`config.mk`:
```
export PLATFORM = asap7
export DESIGN_NAME = frame_buffer_arbiter
export DESIGN_NICKNAME = d
export VERILOG_FILES = /design/src/rtl/frame_buffer_arbiter.sv
export SDC_FILE = /design/constraint.sdc
export NUM_CORES = 1
export LEC_CHECK = 0
export ABC_AREA = 0
export CAP_MARGIN = 20
export CORE_AREA = 0.5 0.5 4.6 4.8
export CORNER = WC
export CTS_BUF_LIST = BUFx16f_ASAP7_75t_R
export DETAILED_ROUTE_END_ITERATION = 8
export DIE_AREA = 0 0 5.1 5.3
export DONT_BUFFER_PORTS = 1
export HOLD_SLACK_MARGIN = 3.0
export PLACE_DENSITY = 0.78
export SLEW_MARGIN = 25
export SYNTH_ARGS = -nofsm -noshare
export SYNTH_HDL_FRONTEND = slang
export SYNTH_SLANG_ARGS = --single-unit
```
`constraint.sdc`:
```
# times in ps, capacitances in fF
create_clock -name sobel_clk -period 895 [get_ports sobel_clk]
set_clock_uncertainty 5 [all_clocks]
set_input_delay 89.5 -clock sobel_clk [delete_from_list [all_inputs] [get_ports sobel_clk]]
set_output_delay 89.5 -clock sobel_clk [all_outputs]
set_load 10 [all_outputs]
```
`src/rtl/frame_buffer_arbiter.sv`:
```
// Single-port frame buffer arbiter: round-robin over rq/ack requesters, with fixed-priority
// real-time requesters and optional hold-time preemption of non-priority holders.
module frame_buffer_arbiter #(
    parameter int unsigned         NUM_REQ   = 4,
    parameter logic [NUM_REQ-1:0]  PRIO_MASK = 4'b1000,
    parameter int unsigned         MAX_HOLD  = 0,
    parameter int unsigned         IDX_BITS  = $clog2(NUM_REQ)
) (
    input  logic                sobel_clk,
    input  logic                reset,
    input  logic [NUM_REQ-1:0]  rq,
    output logic [NUM_REQ-1:0]  ack,
    output logic                busy,
    output logic [IDX_BITS-1:0] grant_idx,
    output logic [NUM_REQ-1:0]  preempt
);

    localparam int unsigned HOLD_W = (MAX_HOLD == 0) ? 1 : $clog2(MAX_HOLD + 1);
    localparam logic [HOLD_W-1:0] HOLD_LAST = (MAX_HOLD == 0) ? '0 : HOLD_W'(MAX_HOLD - 1);

    typedef enum logic [1:0] {StIdle, StGrant, StTurn} state_e;

    state_e              r_state;
    logic [NUM_REQ-1:0]  r_ack;
    logic                r_busy;
    logic [IDX_BITS-1:0] r_grant_idx;
    logic [NUM_REQ-1:0]  r_preempt;
    logic [IDX_BITS-1:0] r_rr_ptr;
    logic [HOLD_W-1:0]   r_hold_cnt;

    logic [NUM_REQ-1:0]  w_prio_rq;
    logic [IDX_BITS-1:0] w_winner;
    logic [IDX_BITS-1:0] w_next_ptr;
    logic                w_holder_rq;
    logic                w_others;
    logic                w_preempt;

    // (a + b) mod NUM_REQ for a < NUM_REQ, b < NUM_REQ.
    function automatic logic [IDX_BITS-1:0] wrap_add(input logic [IDX_BITS-1:0] a,
                                                     input int unsigned b);
        int unsigned s;
        s = 32'(a) + b;
        if (s >= NUM_REQ) s = s - NUM_REQ;
        return IDX_BITS'(s);
    endfunction

    assign w_prio_rq   = rq & PRIO_MASK;
    assign w_next_ptr  = wrap_add(r_grant_idx, 1);
    assign w_holder_rq = rq[r_grant_idx];
    assign w_others    = (rq & ~r_ack) != '0;
    assign w_preempt   = (MAX_HOLD != 0) && !PRIO_MASK[r_grant_idx] &&
                         (r_hold_cnt == HOLD_LAST) && w_others;

    // Descending scans so the last assignment is the lowest index / nearest to rr_ptr.
    always_comb begin
        w_winner = '0;
        if (w_prio_rq != '0) begin
            for (int i = NUM_REQ - 1; i >= 0; i--) begin
                if (w_prio_rq[i]) w_winner = IDX_BITS'(i);
            end
        end else begin
            for (int k = NUM_REQ - 1; k >= 0; k--) begin
                if (rq[wrap_add(r_rr_ptr, unsigned'(k))]) w_winner = wrap_add(r_rr_ptr, unsigned'(k));
            end
        end
    end

    always_ff @(posedge sobel_clk) begin
        if (reset) begin
            r_state     <= StIdle;
            r_ack       <= '0;
            r_busy      <= 1'b0;
            r_grant_idx <= '0;
            r_preempt   <= '0;
            r_rr_ptr    <= '0;
            r_hold_cnt  <= '0;
        end else begin
            r_preempt <= '0;
            unique case (r_state)
                StIdle: begin
                    if (rq != '0) begin
                        r_state     <= StGrant;
                        r_busy      <= 1'b1;
                        r_ack       <= NUM_REQ'(1) << w_winner;
                        r_grant_idx <= w_winner;
                        r_hold_cnt  <= '0;
                    end
                end
                StGrant: begin
                    if (r_hold_cnt != '1) r_hold_cnt <= r_hold_cnt + 1'b1;
                    if (!w_holder_rq || w_preempt) begin
                        r_state  <= StTurn;
                        r_ack    <= '0;
                        r_rr_ptr <= w_next_ptr;
                        // A simultaneous voluntary release takes precedence: no pulse.
                        if (w_holder_rq) r_preempt <= r_ack;
                    end
                end
                StTurn: begin
                    r_state <= StIdle;
                    r_busy  <= 1'b0;
                end
                default: begin
                    r_state <= StIdle;
                    r_busy  <= 1'b0;
                    r_ack   <= '0;
                end
            endcase
        end
    end

    assign ack       = r_ack;
    assign busy      = r_busy;
    assign grant_idx = r_grant_idx;
    assign preempt   = r_preempt;

endmodule

```
==> results of run 1 <==
[cell type report]
cell class / instances / area share [%]
multi-input cells: 42 / 46.32
flip-flops and latches: 11 / 29.45
clock buffers: 3 / 8.835
well taps: 30 / 8.032
inverters: 13 / 5.355
tie cells: 4 / 1.606
clock inverters: 1 / 0.4016
[cell families (layout without fill, tap and decap cells)]
group	Yosys count	count (layout)	share of synthesized area (%)
buf+inv	24	17	15.45
xor+xnor	1	1	1.634
other cells	1	4	0.4458
compound gates	21	21	27.19
simple gates	20	20	22.59
flops	11	11	32.69
[cell usage in the layout (no fill, tap or decap), types with 3 or more instances in the layout]
master    count
AO21x1        3
AOI211x1      3
BUFx16f       3
DFFHQNx1     11
INVx1        13
NAND2x1       5
NOR2x1        4
OA211x2       5
TIELOx1       4
[critical path, delay by kind of cell (launching register included)]
family,cells,cell delay [ps]
AOI/OAI and AO/OA,3,187
DFF,1,95
buffers and inverters,1,53
and+or+nand+nor,1,21
[state kept, by name, summed over array words and instances, names as in the netlist]
signal,cells
ack,4
busy,1
grant_idx,2
r_rr_ptr,2
r_state,2
[through the flow]
stage	instance area, sq um	total power [mW]	cells	hold slack, ps	setup slack [ps]
global placement	9.885	0.02819	100	76.57	525.9
floorplan	9.944	0.02898	81	101.6	512.7
CTS	10.89	0.05180	104	24.35	525.5
detailed placement	9.885	0.02823	100	76.54	521.4
finish	10.89	0.05172	104	24.89	525.4
global route	10.89	0.05289	104	25.57	513.3
[where the power goes]
part	switching [mW]	internal [mW]
Sequential	0.00175	0.0138
Combinational	0.00814	0.00437
Clock	0.00532	0.0182
Total	0.0152	0.0364
[worst max path at each step]
stage | from | end | cells after the start
2_1_floorplan | grant_idx[1] | ack[0] | 6
4_1_cts | grant_idx[1] | r_rr_ptr[0] | 5
5_1_grt | grant_idx[1] | r_rr_ptr[1] | 5
3_3_place_gp | grant_idx[1] | ack[2] | 5
3_5_place_dp | grant_idx[1] | ack[2] | 5
6_report | grant_idx[1] | r_rr_ptr[0] | 5
[metal layers]
metal,wire length [um],vias to the layer above
M5,11,0
M3,74,34
M2,54,334
M7,0,-
M1,-,246
M4,12,13
M6,0,0
==> impl_results.md, run 1 <==
- Primary FF master, synth: DFFHQNx1
- Syn Area/Cell: 0.1258 sq um
- Drt via density: 6.029
- Pin count of the biggest net entering global routing: 9
- Area share of the largest cell type after synthesis: 32.69%
- Critical-path cell list: INVx2 -> OA211x2 -> OAI21x1 -> NAND2x1 -> OA211x2
- M3 Track Usage GR: 14.57%
- CTS H-tree lvls: 1
- GR peak layer: M2
- Die X: 5.100 um
- Count of state elements after synthesis: 11
- Via count of the routed design: 627
- Die H: 5.300 um
- Drt drc: 0
- Fraction of layout cells with a size suffix above 1: 24.32%
- Number of antenna cells inserted: 0
- DP HPWL: 109.2 um
- Number of routed nets with antenna violations: 0
- Synth top cells by count: INVx1 (12), DFFHQNx1 (11), BUFx2 (6)
- HP Class: in2reg
- M2 usage: 16.83%
- Synth area leaders: DFFHQNx1 (33%), OA211x2 (5.9%), AOI211x1 (5.3%)
- Overall global routing resource usage: 8.232%
- Gates resized, CTS repair: 0
- Synth unique cells: 28
- First-pass GRT wire length: 250 um
- Worst hold path endpoint: r_state[0]
- Hold Crit Start: reset
- Worst Reg-to-Reg Cells: 5
- Sequential share of the synthesized area: 32.69%
- Placement row count: 15
- Post-CTS setup buffers: 0
- Storage element area: 3.208 sq um
- Startpoint Class: flop
- Std-Cell Core Area: 16.40 sq um
- Slew Viols, Final: 0
- Max clock buf depth: 2
- Final nets: 81
- Initial Util: 59.82%
- Maxcap violations: 0
- Gr ovfl total: 0
- Final Setup Violations: 0
- Worst slew margin: 48.55%
- Post-layout util: 66.40%
- Worst EP arrival: 405 ps
- Critical path's largest stage delay: 95 ps
- Setup TNS: 0 ps
- Post-CTS Hold Buffers: 0
- Final WL: 152 um
- Critical path class: reg2reg
- I/O pin cnt: 17
- CTS Buf Count: 3
- Status: finished clean
- Cell taking the most area after synthesis: DFFHQNx1
- Clk Latency, worst-skew pair: 48 ps
- Reg2reg end: r_rr_ptr[0]
- Reg2reg start: grant_idx[1]
- Fmax achieved: 2706 MHz
- Reg clk slew, reported paths: 12 ps
- Buffers on Ports: 0
- # fillers: 87
- Final hold vios: 0
- Die area: 27.03 sq um
- CP Max Fanout: 5
- Critical Path RT: 930 ps
- Ys Warns: 1
- CTS tree: done
- Mapped cell area: 9.812 sq um
- Vias in the first global route: 583
- Synth-to-Final Area Change: 11.00%
- Most used cell, CP: OA211x2
- Crit end category: flop
- Clock root buffer: BUFx16f
- Placer congestion estimate: 0.4938
- M4 Resource Use GR: 3.009%
- VDD IR max: 1294 uV
- Cells after synthesis: 78
- RSZ-0062 raised after global routing: false
- Post-layout min period: 369.6 ps
- Count leader, synth: INVx1
- PwrDens: 4748 nW/um^2
- Static Leak: 111.2 nW
- Ys async rst share: 0%
- Area of the multi-input gates: 5.045 sq um
- Clock Sinks: 11
- Setup slack, reg-to-reg: 525 ps
- Cell depth of the worst hold path: 1
- Starting DRT DRC Count: 7
- Final period util: 41.29%
- Routed len/inst: 1.462 um
- Slowest CP cell: DFFHQNx1
- Worst Tran Pin Value: 164.6 ps
- DRT Pass-1 Iters: 4
No activity file was read; power rests on OpenSTA's default activity.
==> run 2: changes to the inputs <==
Settings changed: CORE_AREA 0.5 0.5 4.6 4.8 to unset, CORE_MARGIN set to 0.5, CORE_UTILIZATION set to 54, DIE_AREA 0 0 5.1 5.3 to unset, PLACE_DENSITY 0.78 to 0.74.
Clock period 895 ps to 320 ps, I/O delays scaled along.
==> run 2 against run 1 <==
Critical path depth fell by 1; final area rose by 9.6%; worst setup slack got worse by 520 ps; routed wire length rose by 5.9%; largest power group unchanged.
==> impl_results.md, run 2 (same netlist as run 1, synthesis figures left out) <==
- Starting DRT DRC Count: 6 (-1)
- DRT Pass-1 Iters: 2 (-2)
- Placed cells: 112 (+12%)
- Post-layout util: 70.00% (+3.6 points)
- RSZ-0062 raised after global routing: true
- Die area: 27.69 sq um (+2.4%)
- CP Max Fanout: 4 (-1)
- Vias in the first global route: 653 (+12%)
- Die H: 5.262 um (-0.72%)
- Most common cell after layout, fill and taps aside: BUFx2
- Routed len/inst: 1.364 um (-6.6%)
- Clock root buffer: BUFx16f
- PwrDens: 12630 nW/um^2 (+170%)
- Std-Cell Core Area: 17.06 sq um (+4.0%)
- Gr ovfl total: 0 (unchanged)
- Final Setup Violations: 0 (unchanged)
- Buffers on Ports: 0 (unchanged)
- Max reg flops: 4 (unchanged)
- Number of antenna cells inserted: 0 (unchanged)
- Status: finished clean
- Crit end category: flop
- WL M3: 81 um (+9.5%)
- WL M4: 10 um (-17%)
- Worst Reg-to-Reg Cells: 4 (-1)
- CTS H-tree lvls: 1 (unchanged)
- Placer congestion estimate: 0.4901 (-0.75%)
- Die X: 5.262 um (+3.2%)
- Fin cells: 118 (+13%)
- Critical Path RT: 344 ps (-586 ps)
- Max clock buf depth: 2 (unchanged)
- Static Leak: 128.7 nW (+16%)
- Startpoint Class: flop
- Via count of the routed design: 672 (+7.2%)
- Clk Latency, worst-skew pair: 48 ps (about the same)
- Post-layout min period: 317.3 ps (-52.26 ps)
- Final hold vios: 0 (unchanged)
- VDD IR max: 4178 uV (+220%)
- Cell depth of the worst hold path: 2 (+1)
- Number of routed nets with antenna violations: 0 (unchanged)
- Initial Util: 57.52% (-2.3 points)
- Fraction of layout cells with a size suffix above 1: 37.50% (+13 points)
- Placement row count: 15 (unchanged)
- First-pass GRT wire length: 259 um (+3.6%)
- Fmax achieved: 3151 MHz (+16%)
- Final WL: 161 um (+5.9%)
- Most frequent cells in the layout: BUFx2 (14), INVx1 (12), DFFHQNx1 (11), NAND2x1 (5), OA211x2 (5)
- Maxcap violations: 0 (unchanged)
- HP Class: in2reg
- Reg clk slew, reported paths: 12 ps (about the same)
- Drt via density: 5.695 (-5.5%)
- CTS tree: done
- Final period util: 99.16% (+58 points)
- I/O pin cnt: 17 (unchanged)
- Pin count of the biggest net entering global routing: 9 (unchanged)
- Worst slew margin: 51.15% (+2.6 points)
- DP HPWL: 119.5 um (+9.4%)
- Worst EP arrival: 341 ps (-64 ps)
- CTS Buf Count: 3 (unchanged)
- Drt drc: 0 (unchanged)
- Final nets: 95 (+17%)
- Critical path class: reg2reg
- Worst Tran Pin Value: 156.3 ps (-8.309 ps)
- Slew Viols, Final: 0 (unchanged)
- Synth-to-Final Area Change: 21.70%
- M2 WL: 60 um (+11%)
- Clock Sinks: 11 (unchanged)
- Overall global routing resource usage: 7.878% (-0.35 points)
## run 2: cell types whose count changed in the layout (fill, tap and decap cells not counted), sizes merged
cell / before / now
BUF: 3 / 17
## run 2: final timing paths
check / from / slack, ps / to
worst max register to register: grant_idx[1] / 3 / ack[0]
worst min register to register: ack[0] / 98 / ack[0]
worst min-delay path: rq[2] / 7 / ack[0]
worst max-delay path: grant_idx[1] / 3 / ack[0]
## run 2: power breakdown
group	internal (mW)	switching (mW)	leakage, nW
sequential	0.0386	0.00386	30.3
combinational	0.0165	0.0254	76.8
clock	0.0510	0.0152	21.6
total	0.106	0.0445	129
## run 2: cell type report
type                    count  area [sq um]
fillers                   100         5.118
multi-input cells          42         5.045
flip-flops and latches     11         3.208
repair buffers             14         1.021
clock buffers               3        0.9623
well taps                  30        0.8748
inverters                  13        0.6124
tie cells                   4        0.1750
clock inverters             1       0.04374
## run 2: through the flow
stage / hold WS [ps] / power [mW] / instance area, sq um / setup TNS (ps) / setup slack (ps)
finish: 7.191 / 0.1508 / 11.94 / 0 / 2.683
detailed placement: 18.98 / 0.08407 / 10.77 / -13.75 / -4.011
floorplan: 58.08 / 0.08103 / 9.958 / -239.6 / -50.29
global route: 8.779 / 0.1540 / 11.94 / -15.18 / -3.343
global placement: 18.99 / 0.08391 / 10.77 / -2.894 / -2.136
CTS: 6.210 / 0.1509 / 11.93 / 0 / 1.615
## run 2: routing by layer
metal  up-vias  part of all wire [%]  global-route usage (%)
M6           0                     0                       0
M1         274                     -                       -
M4          16                   6.2                   3.246
M2         353                    37                   15.07
M5           0                   5.6                   5.280
M3          29                    50                   15.34
M7           -                     0                       0
## run 2: repair_timing
action,4_1_cts,5_1_grt
setup buffers,0,0
resized for setup,0,1
hold endpoints to repair,5,0
hold buffers,2,0
endpoints found under the setup margin,0,6
## run 2: worst max-delay path, cell delays in order, from the launching register on
cell and delay, ps:
DFFHQNx1 98, OA211x2 84, OA31x2 51, NOR2x1 22, AO32x1 38
==> run 3: changes to the inputs <==
Settings changed: CORE_MARGIN 0.5 to 2.5, HOLD_SLACK_MARGIN 3.0 to 8.0.
==> run 3 against run 2 <==
The flow now finishes with violations (setup timing); critical path depth rose by 1; fmax shrank 2.8%; register-to-register slack got worse by 9 ps; final cell count up 2.5%; worst setup slack got worse by 9.3 ps; sequential power barely moved; die area rose to 3.1 times the previous value; global-route usage shrank 4.9 points; total power is 0.97% higher; final area increased by 2.0%; non-clock buffer count rose by 3; largest cell class unchanged.
==> impl_results.md, run 3 (same netlist as run 1, synthesis figures left out) <==
- Final Setup Violations: 6 (+6)
- Vias in the first global route: 696 (+6.6%)
- Pin count of the biggest net entering global routing: 9 (unchanged)
- Post-CTS setup buffers: 0 (unchanged)
- Seq pwr share: 27.8% (-0.4 points)
- Fraction of layout cells with a size suffix above 1: 39.56% (+2.1 points)
- Final setup margin: -6.618 ps (-9.301 ps)
- Worst slew margin: 50.56% (-0.59 points)
- Placed cells: 112 (unchanged)
- Critical-path cell list: NAND2x1 -> OA211x2 -> OA31x2 -> NOR2x1 -> AO32x1
- Startpoint Class: flop
- Buffers on Ports: 0 (unchanged)
- Die H: 9.262 um (+76%)
- VDD IR max: 4311 uV (+3.2%)
- DP HPWL: 158.9 um (+33%)
- CTS H-tree lvls: 1 (unchanged)
- Clk pwr share: 44.0% (about the same)
- Critical Path Start: grant_idx[0]
- Critical path class: reg2reg
- Worst Tran Pin Value: 158.2 ps (+1.895 ps)
- PwrDens: 12500 nW/um^2 (-0.96%)
- Placer congestion estimate: 0.4755 (-3.0%)
- Reg2reg end: ack[2]
- Die X: 9.262 um (+76%)
- Number of routed nets with antenna violations: 0 (unchanged)
- Post-layout min period: 326.6 ps (+9.301 ps)
- Reg2reg start: grant_idx[0]
- Die area: 85.78 sq um (+210%)
- Placement row count: 15 (unchanged)
- Synth-to-Final Area Change: 24.08%
- Power Total: 0.1522 mW (+0.97%)
- Internal power: 0.1068 mW (+0.64%)
- Slowest CP cell: DFFHQNx1
- Via count of the routed design: 670 (-0.30%)
- Reg clk slew, reported paths: 12 ps (about the same)
- Sw frac: 29.77% (+0.23 points)
- Slew Viols, Final: 0 (unchanged)
- Setup slack, reg-to-reg: -7 ps (-9 ps)
- Final WL: 198 um (+23%)
- Drt via density: 5.537 (-2.8%)
- # fillers: 96 (-4.0%)
- Std-Cell Core Area: 17.06 sq um (unchanged)
- Drt drc: 0 (unchanged)
- Initial Util: 57.52% (unchanged)
- Final hold vios: 0 (unchanged)
- CP Max Fanout: 6 (+2)
- First-pass GRT wire length: 321 um (+24%)
- Final nets: 98 (+3.2%)
- CTS tree: done
- Critical path's largest stage delay: 104 ps (+6 ps)
- Number of antenna cells inserted: 0 (unchanged)
- Critical Path RT: 345 ps (about the same)
- Fmax achieved: 3062 MHz (-2.8%)
- Crit end category: flop
- Maxcap violations: 0 (unchanged)
- Worst EP arrival: 351 ps (+10 ps)
- Static Leak: 133.4 nW (+3.7%)
- Max reg flops: 4 (unchanged)
- Area of the multi-input gates: 5.045 sq um (unchanged)
- Storage element area: 3.208 sq um (unchanged)
- Fin cells: 121 (+2.5%)
- Failing checks: setup timing
- CP bufs+invs: 0 (unchanged)
- I/O pin cnt: 17 (unchanged)
- RSZ-0062 raised after global routing: true
- Worst Reg-to-Reg Cells: 5 (+1)
- Logic pwr share: 28.2% (+0.3 points)
- CTS Buf Count: 3 (unchanged)
- Max clock buf depth: 2 (unchanged)
- Final period util: 102.1% (+2.9 points)
- Starting DRT DRC Count: 21 (+15)
- Clk Latency, worst-skew pair: 49 ps (about the same)
- Critical path's top delay family: compound AO/OA/AOI/OAI gates
- Clock root buffer: BUFx16f
- Gr ovfl total: 0 (unchanged)
- Clock Sinks: 11 (unchanged)
- Status: finished with violations
- Overall global routing resource usage: 2.935% (-4.9 points)
- Most common cell after layout, fill and taps aside: BUFx2
- Critical Path End: ack[2]
- Crit path depth: 5 (+1)
- DRT Pass-1 Iters: 3 (+1)
- P_sw: 0.04532 mW (+1.8%)
- Most frequent cells in the layout: BUFx2 (16), INVx1 (12), DFFHQNx1 (11), NAND2x1 (5), OA211x2 (5)
- Routed len/inst: 1.636 um (+20%)
- Hold slack: 15.13 ps (+7.936 ps)
- HP Class: in2reg
[run 3: cell types whose count changed in the layout (fill, tap and decap cells not counted), sizes merged]
cell / change
BUF: +3
[run 3: area by class of cell]
type	instances	share of cell area, %
Tie cell	4	1.437
Sequential cell	11	26.35
Clock buffer	3	7.904
Timing Repair Buffer	17	10.30
Tap cell	30	7.186
Multi-Input combinational cell	42	41.44
Inverter	13	4.910
Clock inverter	1	0.4790
[run 3: what timing repair did]
action,CTS,global route
pin swaps,2,1
gates resized for setup,0,1
endpoints found under the setup margin,6,7
endpoints found under the hold margin,5,0
hold buffers,5,0
[run 3: worst min path at each step]
stage,cells after the start,slack (ps),startpoint,to
6_report,2,15,rq[3],ack[3]
5_1_grt,2,16,rq[3],ack[3]
4_1_cts,2,15,rq[3],ack[3]
3_5_place_dp,1,19,reset,r_state[0]
3_3_place_gp,1,19,reset,r_state[0]
2_1_floorplan,2,58,reset,r_state[0]
[run 3: power groups by stage]
| stage | clock network, mW | logic, mW | registers [mW] |
|---|---|---|---|
| global placement | 0 | 0.0415 | 0.0428 |
| CTS | 0.0669 | 0.0430 | 0.0423 |
| detailed placement | 0 | 0.0418 | 0.0429 |
| finish | 0.0669 | 0.0430 | 0.0423 |
| floorplan | 0 | 0.0382 | 0.0428 |
| global route | 0.0683 | 0.0449 | 0.0425 |
[run 3: routing by layer]
layer / GRT usage, % / up-vias / wire length (um)
M7: 0 / - / 0
M6: 0 / 0 / 0
M5: 1.508 / 0 / 13
M4: 2.331 / 12 / 25
M3: 6.017 / 36 / 94
M2: 4.564 / 342 / 64
M1: - / 280 / -
[run 3: through the flow]
stage / setup TNS [ps] / utilization [%] / setup slack, ps / instance area (sq um)
final: -28.02 / 71.37 / -6.618 / 12.17
after global routing: -88.19 / 71.37 / -16.78 / 12.17
after CTS: -12.50 / 71.28 / -3.819 / 12.16
after detailed placement: -31.67 / 63.16 / -8.672 / 10.77
after global placement: -21.32 / 63.16 / -6.694 / 10.77
after floorplan: -239.6 / - / -50.29 / 9.958
